==> config.mk <==
export PLATFORM = ihp-sg13g2
export DESIGN_NAME = gray_ptr_fifo
export DESIGN_NICKNAME = d
export VERILOG_FILES = /design/src/rtl/gray_ptr_fifo.sv
export SDC_FILE = /design/constraint.sdc
export NUM_CORES = 1
export LEC_CHECK = 0
export ABC_CLOCK_PERIOD_IN_PS = 2300
export BUFFER_PORTS_ARGS = -buffer_cell sg13g2_buf_2
export CORE_ASPECT_RATIO = 0.9
export CORE_MARGIN = 22
export CORE_UTILIZATION = 55
export DETAILED_ROUTE_END_ITERATION = 12
export GPL_TIMING_DRIVEN = 0
export PLACE_DENSITY = 0.76
export SLEW_MARGIN = 20
export SYNTH_ARGS = -nofsm -noshare
export SYNTH_HDL_FRONTEND = slang
export SYNTH_SLANG_ARGS = --single-unit
export TNS_END_PERCENT = 10
==> constraint.sdc <==
create_clock -name clk -period 2.3 [get_ports clk]
set_input_delay 0.23 -clock clk [delete_from_list [all_inputs] [get_ports clk]]
set_output_delay 0.23 -clock clk [all_outputs]
set_load 0.05 [all_outputs]
==> src/rtl/gray_ptr_fifo.sv <==
// gray_ptr_fifo: single-clock show-ahead FIFO whose read/write pointers are
// kept in binary for addressing and mirrored as registered (ADDR_W+1)-bit
// Gray code. Full/empty come straight from the Gray copies so the same
// pointers can later be handed across a clock domain without re-encoding.
module gray_ptr_fifo #(
  parameter int DATA_W = 8,
  parameter int ADDR_W = 4
) (
  input  logic              clk,
  input  logic              resetn,
  // producer side
  input  logic [DATA_W-1:0] in_data,
  input  logic              in_valid,
  output logic              in_ready,
  // consumer side
  output logic [DATA_W-1:0] out_data,
  output logic              out_valid,
  input  logic              out_ready,
  // published pointers and occupancy
  output logic [ADDR_W:0]   wr_ptr_gray,
  output logic [ADDR_W:0]   rd_ptr_gray,
  output logic [ADDR_W:0]   count
);

  localparam int DEPTH = 1 << ADDR_W;
  localparam int PTR_W = ADDR_W + 1;

  // Binary to reflected Gray code.
  function automatic logic [PTR_W-1:0] bin2gray(input logic [PTR_W-1:0] b);
    return b ^ (b >> 1);
  endfunction

  // Pointer state: binary for addressing, Gray for status and export.
  logic [PTR_W-1:0]  wr_bin_q, wr_bin_d;
  logic [PTR_W-1:0]  rd_bin_q, rd_bin_d;
  logic [PTR_W-1:0]  wr_gray_q, wr_gray_d;
  logic [PTR_W-1:0]  rd_gray_q, rd_gray_d;

  // Storage and per-entry write enables.
  logic [DATA_W-1:0] mem_q [DEPTH];
  logic [DEPTH-1:0]  wr_en;

  logic              full;
  logic              empty;
  logic              push;
  logic              pop;
  logic [ADDR_W-1:0] wr_addr;
  logic [ADDR_W-1:0] rd_addr;

  assign wr_addr = wr_bin_q[ADDR_W-1:0];
  assign rd_addr = rd_bin_q[ADDR_W-1:0];

  // Empty when the Gray pointers match exactly.
  assign empty = (wr_gray_q == rd_gray_q);

  // Full when the write pointer is exactly one lap ahead. In Gray code a
  // one-lap offset flips the two most significant bits; with a 2-bit pointer
  // that is the whole word.
  generate
    if (ADDR_W == 1) begin : g_full_narrow
      assign full = (wr_gray_q == ~rd_gray_q);
    end else begin : g_full_wide
      assign full = (wr_gray_q == {~rd_gray_q[ADDR_W -: 2], rd_gray_q[ADDR_W-2:0]});
    end
  endgenerate

  // Handshakes depend only on registered pointers, never on the partner's
  // valid/ready, so there is no combinational path through the FIFO.
  assign in_ready  = !full;
  assign out_valid = !empty;

  assign push = in_valid && in_ready;
  assign pop  = out_valid && out_ready;

  // Occupancy: modular difference of the binary pointers; reads DEPTH when full.
  assign count = wr_bin_q - rd_bin_q;

  // Show-ahead read of the head entry.
  assign out_data = mem_q[rd_addr];

  // Published Gray pointers are the registered copies themselves.
  assign wr_ptr_gray = wr_gray_q;
  assign rd_ptr_gray = rd_gray_q;

  // One decoded write strobe per storage entry.
  generate
    for (genvar gi = 0; gi < DEPTH; gi++) begin : g_wr_en
      assign wr_en[gi] = push && (wr_addr == ADDR_W'(gi));
    end
  endgenerate

  // Next-state pointers; the Gray copy is derived from the next binary
  // value so it lands on the same edge with no lag.
  always_comb begin
    wr_bin_d  = wr_bin_q + PTR_W'(push);
    rd_bin_d  = rd_bin_q + PTR_W'(pop);
    wr_gray_d = bin2gray(wr_bin_d);
    rd_gray_d = bin2gray(rd_bin_d);
  end

  // Pointer registers, cleared asynchronously.
  always_ff @(posedge clk or negedge resetn) begin
    if (!resetn) begin
      wr_bin_q  <= '0;
      rd_bin_q  <= '0;
      wr_gray_q <= '0;
      rd_gray_q <= '0;
    end else begin
      wr_bin_q  <= wr_bin_d;
      rd_bin_q  <= rd_bin_d;
      wr_gray_q <= wr_gray_d;
      rd_gray_q <= rd_gray_d;
    end
  end

  // Storage array; cleared on reset so out_data reads zero when empty.
  always_ff @(posedge clk or negedge resetn) begin
    if (!resetn) begin
      for (int i = 0; i < DEPTH; i++) begin
        mem_q[i] <= '0;
      end
    end else begin
      for (int i = 0; i < DEPTH; i++) begin
        if (wr_en[i]) begin
          mem_q[i] <= in_data;
        end
      end
    end
  end

endmodule

==> ihp-sg13g2_excerpts/config.mk <==
# From ihp-sg13g2/config.mk (excerpt)
# The design's config.mk overrides what is set with ?=.
export DONT_USE_CELLS += \
sg13g2_lgcp_1 \
sg13g2_sighold \
sg13g2_slgcp_1 \
sg13g2_dfrbp_2
export MIN_ROUTING_LAYER    ?= Metal2
export MAX_ROUTING_LAYER    ?= Metal5
==> ihp-sg13g2_excerpts/tech.lef <==
# From ihp-sg13g2/lef/sg13g2_tech.lef (excerpt)
LAYER Metal1
  TYPE ROUTING ;
  DIRECTION HORIZONTAL ;
  PITCH 0.42 ;
  WIDTH 0.16 ;
END Metal1
LAYER Metal2
  TYPE ROUTING ;
  DIRECTION VERTICAL ;
  PITCH 0.48 ;
  WIDTH 0.20 ;
END Metal2
LAYER Metal3
  TYPE ROUTING ;
  DIRECTION HORIZONTAL ;
  PITCH 0.42 ;
  WIDTH 0.20 ;
END Metal3
LAYER Metal4
  TYPE ROUTING ;
  DIRECTION VERTICAL ;
  PITCH 0.48 ;
  WIDTH 0.20 ;
END Metal4
LAYER Metal5
  TYPE ROUTING ;
  DIRECTION HORIZONTAL ;
  PITCH 0.42 ;
  WIDTH 0.20 ;
END Metal5
# From ihp-sg13g2/lef/sg13g2_stdcell.lef (excerpt)
SITE CoreSite
  CLASS CORE ;
  SIZE 0.48 BY 3.78 ;
END CoreSite
==> ihp-sg13g2_excerpts/setRC.tcl <==
# From ihp-sg13g2/setRC.tcl (excerpt)
# kohm/um and pF/um, for estimates until the routed wires are extracted.
set_layer_rc -layer Metal2 -resistance 2.53519E-03 -capacitance 1.69121E-04
set_layer_rc -layer Metal3 -resistance 1.54329E-03 -capacitance 1.82832E-04
set_layer_rc -layer Metal4 -resistance 6.31424E-04 -capacitance 1.66454E-04
set_layer_rc -layer Metal5 -resistance 6.84051E-04 -capacitance 8.57431E-05
set_wire_rc -signal -resistance 2.07259E-03 -capacitance 1.73072E-04
set_wire_rc -clock -resistance 2.48603E-03 -capacitance 1.44812E-04
==> ihp-sg13g2_excerpts/cells.lib <==
/* An excerpt, not the whole library; the values are those that the flow read. Cells: for some kinds
   of gate, the type with the most total area after synthesis (run 1). It also covers part of the
   worst setup path after synthesis (run 1). Some of that path's arcs have their delay table, with
   only the index points near the path's slews and loads. Where several tables fit an arc's edges,
   the slowest sets its delay; tables that set no delay on this path are left out. Other cells,
   attributes and tables are omitted. */
/* ihp-sg13g2/lib/sg13g2_stdcell_typ_1p20V_25C.lib */
library (sg13g2_stdcell_typ_1p20V_25C) {
  delay_model : table_lookup;
  capacitive_load_unit (1,pf);
  leakage_power_unit : "1pW";
  time_unit : "1ns";
  voltage_unit : "1V";
  input_threshold_pct_fall : 50;
  input_threshold_pct_rise : 50;
  nom_temperature : 25;
  nom_voltage : 1.2;
  output_threshold_pct_fall : 50;
  output_threshold_pct_rise : 50;
  slew_lower_threshold_pct_fall : 20;
  slew_lower_threshold_pct_rise : 20;
  slew_upper_threshold_pct_fall : 80;
  slew_upper_threshold_pct_rise : 80;
  operating_conditions (sg13g2_stdcell_typ_1p20V_25C) {
    process : 1;
    temperature : 25;
    voltage : 1.2;
  }
  lu_table_template (TIMING_DELAY_7x7ds1) {
    variable_1 : input_net_transition;
    variable_2 : total_output_net_capacitance;
  }
  cell (sg13g2_a21o_1) {
    area : 12.7008;
    pin (X) {
      direction : "output";
      function : "((A1*A2)+B1)";
      max_capacitance : 0.3;
      timing () {
        related_pin : "A2";
        timing_sense : positive_unate;
        timing_type : combinational;
        when : "!B1";
        cell_rise (TIMING_DELAY_7x7ds1) {
          index_1 ("0.0186, 0.0966, 0.174");
          index_2 ("0.001, 0.0234");
          values ( \
            "0.0846909, 0.155278", \
            "0.117911, 0.188922", \
            "0.142171, 0.214277" \
          );
        }
      }
    }
    pin (A1) {
      direction : "input";
      capacitance : 0.00271758;
    }
    pin (A2) {
      direction : "input";
      capacitance : 0.00280734;
    }
    pin (B1) {
      direction : "input";
      capacitance : 0.00263163;
    }
  }
  cell (sg13g2_buf_1) {
    area : 7.2576;
    cell_leakage_power : 110.317;
    pin (X) {
      direction : "output";
      function : "A";
      max_capacitance : 0.3;
    }
    pin (A) {
      direction : "input";
      capacitance : 0.00226339;
    }
  }
  cell (sg13g2_dfrbpq_1) {
    area : 48.9888;
    cell_leakage_power : 510.516;
    pin (Q) {
      direction : "output";
      function : "IQ";
      max_capacitance : 0.3;
      timing () {
        related_pin : "CLK";
        timing_sense : non_unate;
        timing_type : rising_edge;
        cell_rise (TIMING_DELAY_7x7ds1) {
          index_1 ("0.0186, 0.0966");
          index_2 ("0.001, 0.0234");
          values ( \
            "0.156312, 0.221556", \
            "0.193883, 0.259702" \
          );
        }
      }
    }
    pin (CLK) {
      direction : "input";
      capacitance : 0.00276968;
    }
    pin (D) {
      direction : "input";
      capacitance : 0.00141962;
    }
    pin (RESET_B) {
      direction : "input";
      capacitance : 0.00508666;
    }
    ff (IQ,IQN) {
      clear : "RESET_B'";
      clocked_on : "CLK";
      next_state : "D";
    }
  }
  cell (sg13g2_mux2_1) {
    area : 18.144;
    cell_leakage_power : 246.339;
    pin (X) {
      direction : "output";
      function : "(!S*A0)+(S*A1)";
      max_capacitance : 0.3;
    }
    pin (A0) {
      direction : "input";
      capacitance : 0.00278055;
    }
    pin (A1) {
      direction : "input";
      capacitance : 0.00288461;
    }
    pin (S) {
      direction : "input";
      capacitance : 0.00505031;
    }
  }
  cell (sg13g2_nand3_1) {
    area : 9.072;
    pin (Y) {
      direction : "output";
      function : "!(A*B*C)";
      max_capacitance : 0.3;
      timing () {
        related_pin : "B";
        timing_sense : negative_unate;
        timing_type : combinational;
        cell_rise (TIMING_DELAY_7x7ds1) {
          index_1 ("0.0186, 0.0966");
          index_2 ("0.001, 0.0234, 0.039");
          values ( \
            "0.0295372, 0.0930953, 0.136422", \
            "0.057047, 0.136423, 0.18092" \
          );
        }
      }
    }
    pin (A) {
      direction : "input";
      capacitance : 0.00287977;
    }
    pin (B) {
      direction : "input";
      capacitance : 0.00300949;
    }
    pin (C) {
      direction : "input";
      capacitance : 0.00297917;
    }
  }
  cell (sg13g2_nor2b_1) {
    area : 9.072;
    pin (Y) {
      direction : "output";
      function : "!(A+!B_N)";
      max_capacitance : 0.3;
      timing () {
        related_pin : "B_N";
        timing_sense : positive_unate;
        timing_type : combinational;
        cell_rise (TIMING_DELAY_7x7ds1) {
          index_1 ("0.0186, 0.0966");
          index_2 ("0.001, 0.0234");
          values ( \
            "0.0718906, 0.203199", \
            "0.105429, 0.236985" \
          );
        }
      }
    }
    pin (A) {
      direction : "input";
      capacitance : 0.00292348;
    }
    pin (B_N) {
      direction : "input";
      capacitance : 0.00226593;
    }
  }
  cell (sg13g2_xnor2_1) {
    area : 14.5152;
    cell_leakage_power : 194.767;
    pin (Y) {
      direction : "output";
      function : "!(A^B)";
      max_capacitance : 0.3;
    }
    pin (A) {
      direction : "input";
      capacitance : 0.00562179;
    }
    pin (B) {
      direction : "input";
      capacitance : 0.00508831;
    }
  }
  cell (sg13g2_xor2_1) {
    area : 14.5152;
    pin (X) {
      direction : "output";
      function : "(A^B)";
      max_capacitance : 0.3;
      timing () {
        related_pin : "B";
        timing_sense : positive_unate;
        timing_type : combinational;
        when : "!A";
        cell_rise (TIMING_DELAY_7x7ds1) {
          index_1 ("0.0186, 0.0966, 0.174");
          index_2 ("0.039, 0.0648");
          values ( \
            "0.292217, 0.440351", \
            "0.326459, 0.474968", \
            "0.347816, 0.496313" \
          );
        }
      }
    }
    pin (A) {
      direction : "input";
      capacitance : 0.00574527;
    }
    pin (B) {
      direction : "input";
      capacitance : 0.00513561;
    }
  }
}
### Yosys cells after proc, flatten, opt, wreduce, memory -nomap -nowiden

Index checks and enable logic that the tools add are counted.

| operators by class | value |
|---|---|
| multiplexer cells | 3 |
| add/subtract/negate cells | 3 |
| order comparisons | 1 |
| reductions and logical operators | 21 |
| bitwise logic cells | 4 |
| equality and inequality tests | 17 |

Operators by type and width:

| operator | number |
|---|---|
| $bmux 8 s4 | 1 |
| $eq 4x4->1 const B | 8 |
| $logic_and 1x1->1 | 18 |
| $eq 4x3->1 const B | 4 |
| $mux 8 | 2 |
| $add 5x1->5 | 2 |
| $eq 5x5->1 | 2 |
| $xor 5x4->5 | 2 |
| $eq 4x2->1 const B | 2 |
| $ge 5x5->1 const B | 1 |
| $not 4->5 | 1 |
| $sub 5x5->5 | 1 |
| $eq 4x1->1 const B | 1 |
| $logic_not 4->1 | 1 |
| $logic_not 1->1 | 2 |
| $not 2->2 | 1 |

| storage, ports and cells | value |
|---|---|
| bits of input ports | 12 |
| register bits | 148 |
| output and inout port bits | 25 |
| logic and storage cells | 69 |

### Logic depth before layout (Yosys ltp)

Gate-level depths: netlist (run 1).

| depth | value |
|---|---|
| depth in word-level cells | 6 |
| depth in mapped cells | 8 |
| mapped depth without buffers | 6 |

### Least setup slack after synthesis (run 1)

OpenSTA, ideal clock, no wires.

| timing | value |
|---|---|
| path type | flip-flop to output port |
| start | register rd_bin_q[0] |
| end | output count[4] |
| slack | 947 ps |
| data arrival time | 1123 ps |
| stages on the path, launching flop included | 8 |
| data required time | 2070 ps |
| buffers on the path | 2 |
| path through | dfrbpq_1 buf_1 nor2b_1 a21o_1 buf_1 nand3_1 nand3_1 xor2_1 |

| on the way | value |
|---|---|
| word-level cells in the longest chain between the ends | 1 |

Ends and longest elaborated chain:

| what | RTL line | source |
|---|---|---|
| from (decl) | 35 | `logic [PTR_W-1:0] rd_bin_q, rd_bin_d;` |
| from (signal assigned) | 110 | `rd_bin_q <= rd_bin_d;` |
| $sub 5x5->5 | 76 | `assign count = wr_bin_q - rd_bin_q;` |
| to (decl) | 22 | `output logic [ADDR_W:0] count` |

No other way between the ends.

### Worst setup path after layout (run 1)

| timing | value |
|---|---|
| start | register rd_bin_q[0] |
| end | output out_data[0] |

| on the way | value |
|---|---|
| word-level cells in the longest chain between the ends | 4 |

Ends and longest elaborated chain:

| what | RTL line | source |
|---|---|---|
| $not 4->5 (not written as such) | 79 | `assign out_data = mem_q[rd_addr];` |
| $bmux 8 s4 | 79 |  |
| $mux 8 (not written as such) (2 in a row) | 79 |  |
| to (decl) | 16 | `output logic [DATA_W-1:0] out_data,` |

No other way between the ends. The select of a mux whose other input is x is not followed.

### The excerpt's cells in the synthesized netlist (run 1)

Instances and area:

| library cell | number | area of all instances (um2) |
|---|---|---|
| dfrbpq_1 | 146 | 7152.4 |
| mux2_1 | 128 | 2322.4 |
| xnor2_1 | 20 | 290.3 |
| buf_1 | 31 | 225.0 |
| xor2_1 | 11 | 159.7 |
| nand3_1 | 8 | 72.6 |
| nor2b_1 | 5 | 45.4 |
| a21o_1 | 1 | 12.7 |
| other types (20) | 119 | 2338.8 |
| all cells | 469 | 12619.2 |

### Slew, load and delay along the worst setup path after synthesis (run 1)

OpenSTA, ideal clock, no wires.

| launch | value |
|---|---|
| path type | flip-flop to output port |
| clock arrival at the launching flip-flop | 0.0000 ns |

Arc by arc:

| library cell | arc | transitions | input slew (ns) | load capacitance (pF) | arc delay (ns) |
|---|---|---|---|---|---|
| dfrbpq_1 | CLK to Q | rise to rise | 0.0000 | 0.0023 | 0.1511 |
| buf_1 | A to X | rise to rise | 0.0221 | 0.0084 | 0.0730 |
| nor2b_1 | B_N to Y | rise to rise | 0.0445 | 0.0116 | 0.1449 |
| a21o_1 | A2 to X | rise to rise | 0.1166 | 0.0023 | 0.1283 |
| buf_1 | A to X | rise to rise | 0.0272 | 0.0184 | 0.1043 |
| nand3_1 | C to Y | rise to fall | 0.0838 | 0.0029 | 0.0906 |
| nand3_1 | B to Y | fall to rise | 0.0729 | 0.0052 | 0.0627 |
| xor2_1 | B to X | rise to rise | 0.0483 | 0.0500 | 0.3685 |

| at the end point | value |
|---|---|
| data arrival time | 1.1234 ns |
| data required time | 2.0700 ns |
| slack | 0.9466 ns |

==> metrics.md, run 1 <==
| Metric | Value |
|---|---|
| Clk slew on worst S/H paths | roughly 0.03 ns |
| Gr ovfl total | 0 |
| Fin. Hold Viols | 0 |
| Multi-input logic area | 4900 um^2 |
| Crit start category | flop |
| Reg2reg setup slack | approximately 0.66 ns |
| Synth area leader | dfrbpq_1 |
| Antenna violations before repair | 0 |
| Tap Cells | 0 |
| First-pass GRT wire length | between 30000 and 40000 um |
| H-tree level count | 5 |
| Root Buffer | buf_8 |
| Fin crit period | 2.19 ns |
| GR Util All Layers | 8.31% |
| Top cells by area, synth | dfrbpq_1 57%, mux2_1 18%, mux4_1 12%, xnor2_1 2.3%, buf_1 1.8% |
| Fillers | 925 |
| Metal3 WL | approximately 11000 um |
| Worst Max-Slew Pin Slew | 0.398 ns |
| Synth top cells by count | 146 x dfrbpq_1, 128 x mux2_1, 40 x mux4_1 |
| Clock share of power | 23.4% |
| Sw frac | 27.1% |
| Yosys top cell area share | 56.7% |
| Mapped Area | 12600 um^2 |
| Starting density of the core | 56.6% |
| Dpl hpwl | 16900 um |
| Setup TNS Final | 0 ns |
| Syn. warnings | 1 |
| GPL Wtd Cong | approximately 0.47 |
| # rows | 37 |
| Pre-Repair DR Iteration Count | 4 |
| Sequential area share after synthesis | a little under three fifths |
| Combinational Power Share | 33.0% |
| Max-fanout violation count | 1 |
| Max-cap violations | 0 |
| Flops & latches, synth | 146 |
| Wire length on Metal4 | approximately 450 um |
| Largest net degree at the start of global routing | 17 |
| Die ar. | approximately 38000 um^2 |
| Final Setup Violations | 0 |
| Register share of total power | a little over two fifths |
| Slew HR | 84.1% |
| Outcome | finished, violations left |
| Critical Path RT | 2.07 ns |
| Switch Pwr | between 3 and 4 mW |
| CTS max path bufs | 3 |
| Routed Antenna Nets | 0 |
| Routed len/inst | about 38 um |
| Wire length on Metal2 | 12000 um |
| Io pins | 37 |
| Setup CP Type | flop to output port |
| RSZ-0062 raised after global routing | no |
| Pwr/cell area | 862 nW/um^2 |
| Setup crit end kind | output port |
| Post-Syn Area per Cell | 26.9 um^2 |
| Vias per std cell | approximately 7 |
| Max-slew violations | 0 |
| Synth Instances | 469 |
| Leakage power | 602 nW |
| Final WL | approximately 23000 um |
| Layout cell share with drive strength beyond 1 | 17.9% |
| CTS Buf Count | 49 |
| Buffers on Ports | 28 |
| Internal | 9.32 mW |
| Failing checks | fanout limit |
| Max Clock Freq | between 400 and 500 MHz |
| CTS tree | done |
| Vias in the first global route | 4807 |
| DRC violations left | 0 |
| Hold_ws | 0.0769 ns |
| Skew-Pair Late Insertion Delay | 0.37 ns |
| Primary FF master, synth | dfrbpq_1 |
| Post-synth net total | 481 |
| Storage element area | 7150 um^2 |
| Worst vdd ir | 0.00806 V |
| Diode count | 0 |
| Worst-path fanout max | 8 |
| Count leader, synth | dfrbpq_1 |
| Die width | 204 um |
| Die height | 188 um |
| Vias | 4255 |
| CTS sink count | 146 |
| Critical path data arrival time | 1.96 ns |
| Clock skew | 0.00988 ns |
| Core Region | 22300 um^2 |
| Post-synth cell types | 28 |
| Fin nets | 609 |
| Initial DRC count | about 200 |
| Worst Hold Class | input pin to flop |
| Final worst-path cycle share | 95.4% |
| Synthesis-to-finish area growth | 17.5% |
==> state kept, by name, summed over array words and instances, names as in the netlist <==
register / cells
mem_q: 128
rd_bin_q: 5
rd_ptr_gray: 4
wr_bin_q: 5
wr_ptr_gray: 4
==> worst max-delay path, stage by stage, from the launching register on <==
cell and delay [ns]:
dfrbpq_1 0.17, buf_1 0.10, buf_4 0.14, buf_2 0.23, buf_1 0.18, buf_2 0.20, mux4_1 0.20, mux4_1 0.22
buf_2 0.15
==> worst paths after layout <==
check                                   end  cells after the start        start
worst max-delay path            out_data[0]                      8  rd_bin_q[0]
worst min register to register   mem_q[101]                      1   mem_q[101]
min in group asynchronous          mem_q[8]                      2       resetn
worst max register to register     mem_q[0]                      8  wr_bin_q[4]
max in group asynchronous          mem_q[1]                      4       resetn
worst min-delay path            wr_bin_q[0]                      3     in_valid
==> area by class of cell <==
class	count	share of cell area (%)
clock buffer	49	10.1
buffer	54	3.60
sequential	146	48.2
inverter	3	0.196
clock inverter	14	0.514
multi-input combinational	266	33.1
timing repair buffer	77	4.22
==> metrics by stage <==
step | worst slack [ns] | instance area, um^2 | power [mW] | instances | utilization (%)
global placement | 0.128 | 12900 | 9.62 | 497 | 57.8
finish | 0.106 | 14800 | 12.8 | 609 | 66.5
floorplan | 0.947 | 12600 | 8.65 | 469 | -
detailed placement | 0.168 | 13200 | 9.80 | 546 | 59.4
global route | 0.0142 | 14800 | 13.3 | 609 | 66.5
CTS | 0.0197 | 14800 | 12.8 | 609 | 66.5
==> power by group through the flow <==
stage,logic [mW],clock network (mW),registers (mW)
2_1_floorplan,3.10,0,5.55
3_3_place_gp,4.07,0,5.55
3_5_place_dp,4.22,0,5.58
4_1_cts,4.26,3.00,5.57
5_1_grt,4.49,3.13,5.66
6_report,4.23,2.99,5.57
==> layer usage <==
layer	part of all wire (%)	GRT usage, %	vias to the layer above
Metal1	-	-	2104
Metal2	52	19.5	2082
Metal3	46	14.1	69
Metal4	1.9	0.114	0
Metal5	0	0	-
==> layout by cell type (no fill, tap or decap), drive strengths merged <==
| master | n |
|---|---|
| nand2b | 4 |
| nor2 | 10 |
| xnor2 | 20 |
| a21oi | 9 |
| a221oi | 1 |
| and4 | 1 |
| xor2 | 11 |
| buf | 180 |
| and2 | 3 |
| nor2b | 5 |
| nor3 | 8 |
| inv | 17 |
| or3 | 1 |
| o21ai | 1 |
| mux4 | 40 |
| mux2 | 128 |
| nand2 | 11 |
| nand3b | 2 |
| or2 | 2 |
| nand3 | 8 |
| dfrbpq | 146 |
| a21o | 1 |
==> what timing repair did <==
item / 4_1_cts / 5_1_grt
hold endpoints to repair: 0 / 0
hold buffers: 0 / 0
setup endpoints to repair: 8 / 5
gates resized for setup: 5 / 2
pin swaps: 0 / 0
cloned: 0 / 0
setup buffers: 0 / 0
==> cells by family (layout without fill, tap and decap cells) <==
logic type	Yosys count	in the layout	share of synthesized area, %
muxes	168	168	30.5
AOI/OAI and AO/OA	12	12	0.978
DFF	146	146	56.7
xor gates and xnor gates	31	31	3.57
buffers and inverters	57	197	4.46
and+or+nand+nor	55	55	3.84
(Power assumes the default switching activity.)
==> run 2: changes to the inputs <==
--- a/config.mk
+++ b/config.mk
@@ -6,13 +6,12 @@
 export NUM_CORES = 1
 export LEC_CHECK = 0
 export ABC_CLOCK_PERIOD_IN_PS = 2300
-export BUFFER_PORTS_ARGS = -buffer_cell sg13g2_buf_2
-export CORE_ASPECT_RATIO = 0.9
 export CORE_MARGIN = 22
 export CORE_UTILIZATION = 55
 export DETAILED_ROUTE_END_ITERATION = 12
+export DONT_BUFFER_PORTS = 1
 export GPL_TIMING_DRIVEN = 0
-export PLACE_DENSITY = 0.76
+export PLACE_DENSITY = 0.74
 export SLEW_MARGIN = 20
 export SYNTH_ARGS = -nofsm -noshare
 export SYNTH_HDL_FRONTEND = slang
==> metrics.md, run 2 (synthesis results as in run 1) <==
| Metric | Value |
|---|---|
| Setup crit end kind | output port |
| CTS max path bufs | 3 |
| Synthesis-to-finish area growth | 14.1% |
| Most flops, register | mem_q |
| Die ar. | 38200 um^2 |
| Vias per std cell | 7.22 |
| Core Region | 22300 um^2 |
| Antenna violations before repair | 0 |
| Worst-path fanout max | 8 |
| Fillers | 940 |
| Final core utilization | 64.6% |
| Final non-filler cell total | 556 |
| Dpl hpwl | 15200 um |
| Tap Cells | 0 |
| Setup CP Type | flop to output port |
| Clk slew on worst S/H paths | 0.03 ns |
| Max-slew violations | 0 |
| Vias | 4016 |
| Final Setup Violations | 0 |
| Die height | ~200 um |
| Fin crit period | 2.18 ns |
| Critical path's slowest cell | mux4_1 |
| Starting density of the core | between 50% and 60% |
| CTS sink count | 146 |
| Biggest registers after layout | mem_q (128), rd_bin_q (5), wr_bin_q (5) |
| # rows | 39 |
| Most frequent cells in the layout | 146 x dfrbpq_1, 128 x mux2_1, 48 x buf_1 |
| GR Util All Layers | 7.69% |
| CTS Buf Count | 49 |
| Io pins | 37 |
| Worst Max-Slew Pin Slew | about 0.48 ns |
| Crit path max-delay family | buffers and inverters |
| Multi-input logic area | approximately 5000 um^2 |
| Die width | between 150 and 200 um |
| Failing checks | hold timing, fanout limit |
| Diode count | 0 |
| Max-cap violations | 0 |
| H-tree level count | 5 |
| Max Clock Freq | 460 MHz |
| Post-CTS Setup Inserts | 0 |
| Worst Hold Class | input pin to asynchronous set/reset pin |
| Final worst-path cycle share | a little over nine tenths |
| Largest net degree at the start of global routing | 147 |
| Crit start category | flop |
| Slew HR | 80.7% |
| Buffers on Ports | 0 |
| Pre-Repair DR Iteration Count | 4 |
| Routed Antenna Nets | 0 |
| Routed len/inst | 39.2 um |
| Root Buffer | buf_8 |
| Crit-path cells | buf_1 -> buf_4 -> buf_2 -> buf_1 -> buf_2 -> mux4_1 -> mux4_1 |
| Layout cell share with drive strength beyond 1 | around 15% |
| Setup TNS Final | 0 ns |
| Most common cell after layout, fill and taps aside | dfrbpq_1 |
| Critical Path RT | 2.07 ns |
| R2R Path Start | wr_ptr_gray[0] |
| Worst path max stage delay | roughly 0.36 ns |
| Critical path launch point | rd_bin_q[0] |
| Fin. Hold Viols | 6 |
| First-pass GRT wire length | 33200 um |
| Bufs and invs on worst path | 5 |
| Vias in the first global route | 4492 |
| GPL Wtd Cong | 0.473 |
| Hold_ws | -0.0180 ns |
| Clock skew | between 0.007 and 0.008 ns |
| Max-fanout violation count | 1 |
| Initial DRC count | 200 |
| RSZ-0062 raised after global routing | no |
| DRC violations left | 0 |
| Critical path data arrival time | 1.95 ns |
| Gr ovfl total | 0 |
| Fin nets | 556 |
| Max reg flops | 128 |
| CTS tree | done |
| Skew-Pair Late Insertion Delay | about 0.36 ns |
| Storage element area | roughly 7000 um^2 |
| Outcome | finished, violations left |
| Final WL | approximately 22000 um |
| Placed cells | about 500 |
run 2: cell types whose count changed in the layout (fill, tap and decap cells not counted), sizes merged:
cell         before  now
buf             180  126
dlygate4sd3       0    1
run 2: what timing repair did:
action                                  4_1_cts  5_1_grt
endpoints found under the setup margin       10        5
hold endpoints to repair                      1        0
cloned                                        0        0
hold buffers                                  1        0
resized for setup                             4        2
run 2: worst paths after layout:
kind / to / slack (ns) / cells past startpoint
setup / recovery: out_data[5] / 0.12 / 7
hold reg to reg: mem_q[67] / 0.31 / 1
min in group clk: wr_ptr_gray[0] / 0.02 / 2
hold / removal: mem_q[110] / -0.02 / 0
max in group asynchronous: rd_bin_q[1] / 2.22 / 0
setup reg to reg: mem_q[6] / 0.62 / 8
run 2: layout make-up:
type                            instances  area share [%]
Clock buffer                           49            10.5
Sequential cell                       146            49.7
Timing Repair Buffer                   24            1.35
Clock inverter                         14           0.529
Inverter                                3           0.202
Buffer                                 54            3.71
Multi-Input combinational cell        266            34.1
run 2: per-stage QoR:
stage	instance area (um^2)	setup slack, ns	hold WS (ns)
2_1_floorplan	12600	0.947	0.291
6_report	14400	0.124	-0.0180
4_1_cts	14400	0.00989	0.000631
5_1_grt	14400	0.0343	0.00627
3_5_place_dp	12800	0.204	0.310
3_3_place_gp	12600	0.655	0.308
run 2: layer usage:
| metal | share of wire, % | GRT usage (%) | routed length, um |
|---|---|---|---|
| Metal5 | 0 | 0 | 0 |
| Metal4 | 1.3 | 0.0462 | 291 |
| Metal3 | 47 | 13.1 | 10300 |
| Metal2 | 51 | 18.2 | 11200 |
Power of run 2 is not shown: default switching activity piles up to over one toggle a cycle in this logic, so the estimate is an artifact.
==> run 3: changes to the inputs <==
--- a/config.mk
+++ b/config.mk
@@ -6,7 +6,6 @@
 export NUM_CORES = 1
 export LEC_CHECK = 0
 export ABC_CLOCK_PERIOD_IN_PS = 2300
-export CORE_MARGIN = 22
 export CORE_UTILIZATION = 55
 export DETAILED_ROUTE_END_ITERATION = 12
 export DONT_BUFFER_PORTS = 1
==> metrics.md, run 3 (synthesis results as in run 1) <==
| Metric | Value |
|---|---|
| Outcome | finished, violations left |
| Failing checks | hold timing, fanout limit |
| Dpl hpwl | 14700 um |
| Critical path data arrival time | 1.94 ns |
| Starting density of the core | 56.6% |
| RSZ-0062 raised after global routing | no |
| CTS max path bufs | 3 |
| Layout cell share with drive strength beyond 1 | 14.4% |
| CTS tree | done |
| Worst Max-Slew Pin Slew | 0.523 ns |
| Vias | just over 4000 |
| R2R depth | 8 |
| Critical R2R Capture | mem_q[4] |
| Diode count | 0 |
| Final Setup Violations | 0 |
| Die height | 186 um |
| Worst-path fanout max | 8 |
| Most used routing layer | Metal2 |
| Final non-filler cell total | 556 |
| Routed Antenna Nets | 0 |
| Worst Hold Class | input pin to asynchronous set/reset pin |
| Max-fanout violation count | 1 |
| Vias in the first global route | 4481 |
| Fin. Hold Viols | 4 |
| Storage element area | just over 7000 um^2 |
| Clk slew on worst S/H paths | 0.02 ns |
| Setup crit end kind | output port |
| Setup CP Type | flop to output port |
| GR Util All Layers | 8.48% |
| H-tree level count | 5 |
| Routed len/inst | between 30 and 40 um |
| Max-cap violations | 0 |
| Final worst-path cycle share | 94.5% |
| Vias per std cell | 7.24 |
| R2R Path Start | wr_ptr_gray[1] |
| Max Clock Freq | around 460 MHz |
| Tap Cells | 0 |
| Initial DRC count | 202 |
| Max reg flops | 128 |
| Reg2reg setup slack | 0.63 ns |
| Io pins | 37 |
| Core Region | 22300 um^2 |
| Post-CTS Setup Inserts | 0 |
| Grt Metal2 use | 20.1% |
| Finished Cell Area | 14400 um^2 |
| GR Metal4 Demand/Resource | 0% |
| DRC violations left | 0 |
| Skew-Pair Late Insertion Delay | 0.37 ns |
| Max-slew violations | 0 |
| Wire length on Metal2 | 11100 um |
| Placed cells | 492 |
| Hold_ws | -0.0204 ns |
| Most frequent cells in the layout | 146 x dfrbpq_1, 128 x mux2_1, 49 x buf_1 |
| Wire length on Metal4 | 201 um |
| Slew HR | between 70% and 80% |
| Biggest registers after layout | mem_q (128), rd_bin_q (5), wr_bin_q (5) |
| Antenna violations before repair | 0 |
| Final WL | 21100 um |
| # rows | 39 |
| Clock skew | 0.00323 ns |
| Die ar. | roughly 35000 um^2 |
| Die width | 186 um |
| Largest net degree at the start of global routing | 147 |
| First-pass GRT wire length | around 33000 um |
| Synthesis-to-finish area growth | 14.1% |
| Pre-Repair DR Iteration Count | 4 |
| CTS sink count | 146 |
| Setup TNS Final | 0 ns |
| Global-route track usage on Metal3 | 14.3% |
| Multi-input logic area | 4900 um^2 |
| Root Buffer | buf_8 |
| Placed Area | 12800 um^2 |
| Most flops, register | mem_q |
| Fillers | between 900 and 1000 |
| Fin crit period | 2.17 ns |
| Critical Path RT | between 2 and 2.5 ns |
| Fin nets | 556 |
| CTS Buf Count | a little under 50 |
| GPL Wtd Cong | 0.456 |
| Crit start category | flop |
| Most common cell after layout, fill and taps aside | dfrbpq_1 |
| Gr ovfl total | 0 |
| Metal3 WL | 9890 um |
| Buffers on Ports | 0 |
run 3: cell count changes in the layout (fill, tap and decap cells not counted):
| cell | change |
|---|---|
| buf_4 | +1 |
| buf_2 | -2 |
| buf_1 | +1 |
run 3: routing by layer:
metal	share of wire, %	vias to the layer above
Metal1	-	1993
Metal2	52	1982
Metal3	47	48
Metal4	0.95	0
Metal5	0	-
run 3: worst max path at each step:
stage / from / end / cells past startpoint
6_report: rd_bin_q[2] / out_data[7] / 6
5_1_grt: rd_bin_q[2] / out_data[7] / 6
4_1_cts: rd_bin_q[0] / out_data[0] / 7
3_5_place_dp: rd_bin_q[0] / out_data[5] / 7
3_3_place_gp: rd_bin_q[0] / out_data[0] / 5
2_1_floorplan: rd_bin_q[0] / count[4] / 7
run 3: layout make-up:
cell class	instances	area share [%]
flip-flops and latches	146	49.7
clock buffers	49	10.4
clock inverters	14	0.529
multi-input cells	266	34.1
plain buffers	54	3.71
repair buffers	24	1.37
inverters	3	0.202
run 3: critical path, cell delays in order, from the launching register on:
cell and delay (ns):
dfrbpq_1 0.17, buf_2 0.09, buf_1 0.22, buf_2 0.18, buf_2 0.25, mux4_1 0.32
mux4_1 0.35
run 3: metrics by stage:
stage	setup slack [ns]	hold WS [ns]	util, %
after global routing	0.00578	0.00722	64.6
final	0.126	-0.0204	64.6
after floorplan	0.947	0.291	-
after detailed placement	0.236	0.310	57.4
after global placement	0.688	0.308	56.6
after CTS	0.0166	0.00478	64.6
run 3: what timing repair did:
item	CTS	global route
hold endpoints to repair	1	0
endpoints found under the setup margin	9	8
resized for setup	4	2
hold buffers	1	0
Power of run 3 is left out for the same reason.
